`src/rtl/nibble_serial_adder.sv`:
```
// 16-bit adder that reuses an external four-bit ripple adder over four cycles,
// one nibble per cycle, least significant nibble first.
module nibble_serial_adder (
  input  logic        clk,
  input  logic        rst_n,
  input  logic        start,
  input  logic [15:0] op_a,
  input  logic [15:0] op_b,
  input  logic        cin,
  output logic        A0,
  output logic        A1,
  output logic        A2,
  output logic        A3,
  output logic        B0,
  output logic        B1,
  output logic        B2,
  output logic        B3,
  output logic        Cin,
  input  logic        S0,
  input  logic        S1,
  input  logic        S2,
  input  logic        S3,
  input  logic        C3,
  output logic        busy,
  output logic        done,
  output logic [15:0] sum,
  output logic        cout
);

  typedef enum logic [1:0] {
    StIdle,
    StAdd,
    StDone
  } state_e;

  state_e      state;
  logic [1:0]  nib;
  logic        carry_reg;
  logic [15:0] op_a_lat;
  logic [15:0] op_b_lat;

  logic [3:0]  nib_base;
  logic [3:0]  a_nib;
  logic [3:0]  b_nib;
  logic        cin_nib;
  logic [3:0]  s_nib;

  assign nib_base = {nib, 2'b00};
  assign s_nib    = {S3, S2, S1, S0};

  // Adder inputs are only live while adding; otherwise they sit at zero.
  always_comb begin
    a_nib   = 4'h0;
    b_nib   = 4'h0;
    cin_nib = 1'b0;
    if (state == StAdd) begin
      a_nib   = op_a_lat[nib_base +: 4];
      b_nib   = op_b_lat[nib_base +: 4];
      cin_nib = carry_reg;
    end
  end

  assign {A3, A2, A1, A0} = a_nib;
  assign {B3, B2, B1, B0} = b_nib;
  assign Cin              = cin_nib;

  always_ff @(posedge clk or negedge rst_n) begin
    if (!rst_n) begin
      state     <= StIdle;
      nib       <= 2'd0;
      carry_reg <= 1'b0;
      op_a_lat  <= 16'h0000;
      op_b_lat  <= 16'h0000;
      sum       <= 16'h0000;
      cout      <= 1'b0;
      busy      <= 1'b0;
      done      <= 1'b0;
    end else begin
      done <= 1'b0;
      unique case (state)
        StIdle: begin
          if (start) begin
            op_a_lat  <= op_a;
            op_b_lat  <= op_b;
            carry_reg <= cin;
            nib       <= 2'd0;
            busy      <= 1'b1;
            state     <= StAdd;
          end
        end
        StAdd: begin
          sum[nib_base +: 4] <= s_nib;
          carry_reg          <= C3;
          nib                <= nib + 2'd1;
          if (nib == 2'd3) begin
            cout  <= C3;
            busy  <= 1'b0;
            done  <= 1'b1;
            state <= StDone;
          end
        end
        StDone: begin
          state <= StIdle;
        end
        default: begin
          busy  <= 1'b0;
          state <= StIdle;
        end
      endcase
    end
  end

endmodule
```
`config.mk`:
```
export PLATFORM = asap7
export DESIGN_NAME = nibble_serial_adder
export DESIGN_NICKNAME = d
export VERILOG_FILES = /design/src/rtl/nibble_serial_adder.sv
export SDC_FILE = /design/constraint.sdc
export NUM_CORES = 1
export LEC_CHECK = 0
export ABC_AREA = 1
export BUFFER_PORTS_ARGS = -buffer_cell BUFx2_ASAP7_75t_R
export CAP_MARGIN = 20
export CORE_MARGIN = 1.5
export CORE_UTILIZATION = 40
export CORNER = BC
export DETAILED_ROUTE_END_ITERATION = 16
export HOLD_SLACK_MARGIN = 3.0
export SYNTH_ARGS = -nofsm -noshare
export SYNTH_HDL_FRONTEND = slang
export SYNTH_SLANG_ARGS = --single-unit
```
`constraint.sdc`:
```
# times in ps, capacitances in fF
create_clock -name clk -period 161 [get_ports clk]
set_clock_uncertainty 10 [all_clocks]
set_input_delay 0 -clock clk [delete_from_list [all_inputs] [get_ports clk]]
set_output_delay 0 -clock clk [all_outputs]
set_load 1 [all_outputs]
```
==> flow_metrics.tcl <==
set metrics [dict create \
    status "complete, but fails checks" \
    violations "setup timing" \
    layout_min_cycle_time_ps 192 \
    drc 0 \
    cp_cell_sequence "BUFx3 -> BUFx6f -> NOR2x1 -> OAI21x1 -> AOI21x1 -> BUFx2" \
    clk_pin_slew_ps 37 \
    crit_path_max_fanout 8 \
    ir_drop_uv 17100 \
    synth.avg_cell_area_um2 0.153 \
    required_ps 151 \
    slew_violations 0 \
    syn_to_final_growth_pct 72.9 \
    synth_commonest_cells "57 x OAI21x1, 56 x DFFASRHQNx1, 53 x NAND2x1, 43 x NOR2x1, 23 x INVx1" \
    finalCritPeriodShare_pct 119 \
    cp-start-kind "flop" \
    vias 3956 \
    power_density_mw_per_mm2 46100 \
    synthArstFlopShare_pct 100 \
    ys_seq_area_share_pct 47.3 \
    cp_num_buf_inv 3 \
    viasPerCell 5.44 \
    synth_area_leader_cell "DFFASRHQNx1" \
    cts_buffers 5 \
    diodes 0 \
    worst-path-stages 6 \
    core-area_um2 108 \
    hold_class "input pin to flop" \
    maxCapViolCount 0 \
    yosys_register_bits 56 \
    start_util_pct 41.6 \
    grt_remaining_overflow 0 \
    grt_util_m2_pct 13.6 \
    clock.fmax_ghz 5.22 \
    first_iter_violations 34 \
    clk_latency_ps 43 \
    setup_viol 64 \
    routed_wl_um 1140 \
    ant_nets 0 \
    slew_headroom_pct 80.6 \
    reg2reg_to "sum[12]" \
    fp.dieW_um 13.6 \
    die_h_um 13.6 \
    post-synth-top-count-cell "OAI21x1" \
    crit_end "A3" \
    clock-sinks 56 \
    worstPathArrival_ps 182 \
    critPathCaptureType "primary output" \
    cts_tree "built" \
    dpl.hpwl_um 648 \
    grt_max_degree 25 \
    grt_pass1_wl_um 1540 \
    hold_viol 0 \
    die_area_um2 185 \
    netlist_top_cells_area "DFFASRHQNx1 47%, OAI21x1 15%, NAND2x1 10%" \
    synthDistinctLibCells 21 \
    reg2reg_depth 7 \
    r2r_slack_ps -15 \
    rr_startpoint "nib[0]" \
    grt_pass1_vias 3410 \
    timing.setup.tns_ps -647 \
    drt_pass1_iterations 4 \
    syn_inst 293 \
    crit_slowest_cell "DFFASRHQNx1" \
    drive_above_1_share_pct 56.7 \
    cts.htree.levels 2 \
    ys_warn_count 1 \
    ios 69 \
    startpoint "nib[0]" \
    avgRoutedWirePerCell_um 1.57 \
    crit_family "buffers and inverters" \
    io_buffers 68 \
    critical_path_class "flop to primary output" \
    busiest_layer "M2" \
    use_m4_pct 2.31 \
    top_regs "op_a_lat: 16 flops, op_b_lat: 16 flops, sum: 16 flops" \
    rows 38 \
    gp_congestion 0.524 \
    slowest_delay_ps 52 \
    clockBufferDepth 2 \
    clockRootBuffer "BUFx2" \
    synth_area_um2 44.9 \
    grt_usage_pct 6.44 \
    nNetsFinal 691 \
    setup_slack_ps -30.7 \
    netlist.area_leader.share_pct 47.3 \
    rsz0062_at_grt "true" \
    leakagePower_nw 42.0 \
    synth_top_flop_cell "DFFASRHQNx1" \
    globalRoutem3Util_pct 13.5 \
    dp_slack_ps -2.04 \
    final_util_pct 71.8 \
    worstMarginPinSlew_ps 62.0 \
]
## routing by layer
metal / vias up / wire (um)
M2: 2166 / 394
M4: 38 / 84
M7: - / 0
M1: 1570 / -
M3: 182 / 623
M5: 0 / 38
M6: 0 / 0
## layout make-up
type                       instances  area (um2)
tie                               56        2.45
clock buffer                       8       0.685
inverter                          28        1.40
timing repair buffer             310        26.5
multi-input combinational        193        23.2
fill                             511        30.4
sequential                        56        21.2
tap                               76        2.22
## cell families after synthesis
family                 after synthesis  synth area share (%)
and+or+nand+nor                    119                  26.6
buffers and inverters               43                  6.98
DFF                                 56                  47.3
other                                1                0.0974
AOI/OAI and AO/OA                   74                  19.1
## power breakdown
part | total, W | leakage, nW | internal (W) | switching [W]
combinational | 0.00224 | 35.1 | 0.00107 | 0.00117
sequential | 0.00109 | 6.46 | 0.000893 | 0.000197
clock | 0.000251 | 0.457 | 0.0000864 | 0.000165
total | 0.00358 | 42.0 | 0.00205 | 0.00153
## layout by cell type, fill, tap and decap left out
cell type | synthesis | layout
BUFx12f | 1 | 12
INVx2 | 3 | 4
AO21x1 | 2 | 2
INVx1 | 23 | 21
NOR2x1 | 43 | 43
BUFx3 | 6 | 24
INVx5 | 1 | 1
NAND3x1 | 13 | 3
INVx3 | 1 | 2
NAND2x2 | 4 | 27
TIEHIx1 | 1 | 56
NOR2x2 | 5 | 5
DFFASRHQNx1 | 56 | 56
OAI21x1 | 57 | 57
NAND2x1 | 53 | 30
BUFx4 | 0 | 1
NAND3x2 | 0 | 10
BUFx6f | 5 | 17
BUFx2 | 2 | 263
OA21x2 | 1 | 1
BUFx8 | 0 | 1
AND2x4 | 1 | 1
AOI21x1 | 14 | 14
## what timing repair did
action | CTS | global route
resized for setup | 46 | 48
setup buffers | 11 | 9
hold endpoints to repair | 108 | 31
hold buffers | 105 | 85
gates cloned | 2 | 8
endpoints found under the setup margin | 51 | 60
pin swaps | 28 | 18
## how the worst min path moves through the flow
stage	from	to	slack, ps	cells past startpoint
final	op_b[0]	op_b_lat[0]	4	7
after global routing	op_b[0]	op_b_lat[0]	2	7
after CTS	op_a[13]	op_a_lat[13]	-22	5
after detailed placement	rst_n	sum[7]	-0.6	1
after global placement	rst_n	sum[4]	-0.7	1
after floorplan	rst_n	busy	-27	0
## tightest hold or removal path, stage by stage
cell and delay (ps):
BUFx2 10, BUFx2 12, BUFx2 12, BUFx2 12
BUFx2 13, NAND2x1 9, OAI21x1 5
## stage by stage
stage | hold slack (ps) | cells | total power, W | instance area, um2
floorplan | -26.9 | 348 | 0.00237 | 47.4
global placement | -0.747 | 500 | 0.00271 | 55.1
detailed placement | -0.552 | 500 | 0.00272 | 55.1
CTS | -22.5 | 626 | 0.00332 | 67.4
global route | 2.18 | 727 | 0.00371 | 77.6
finish | 3.59 | 727 | 0.00358 | 77.6
Power figures use the tool's default switching activity.
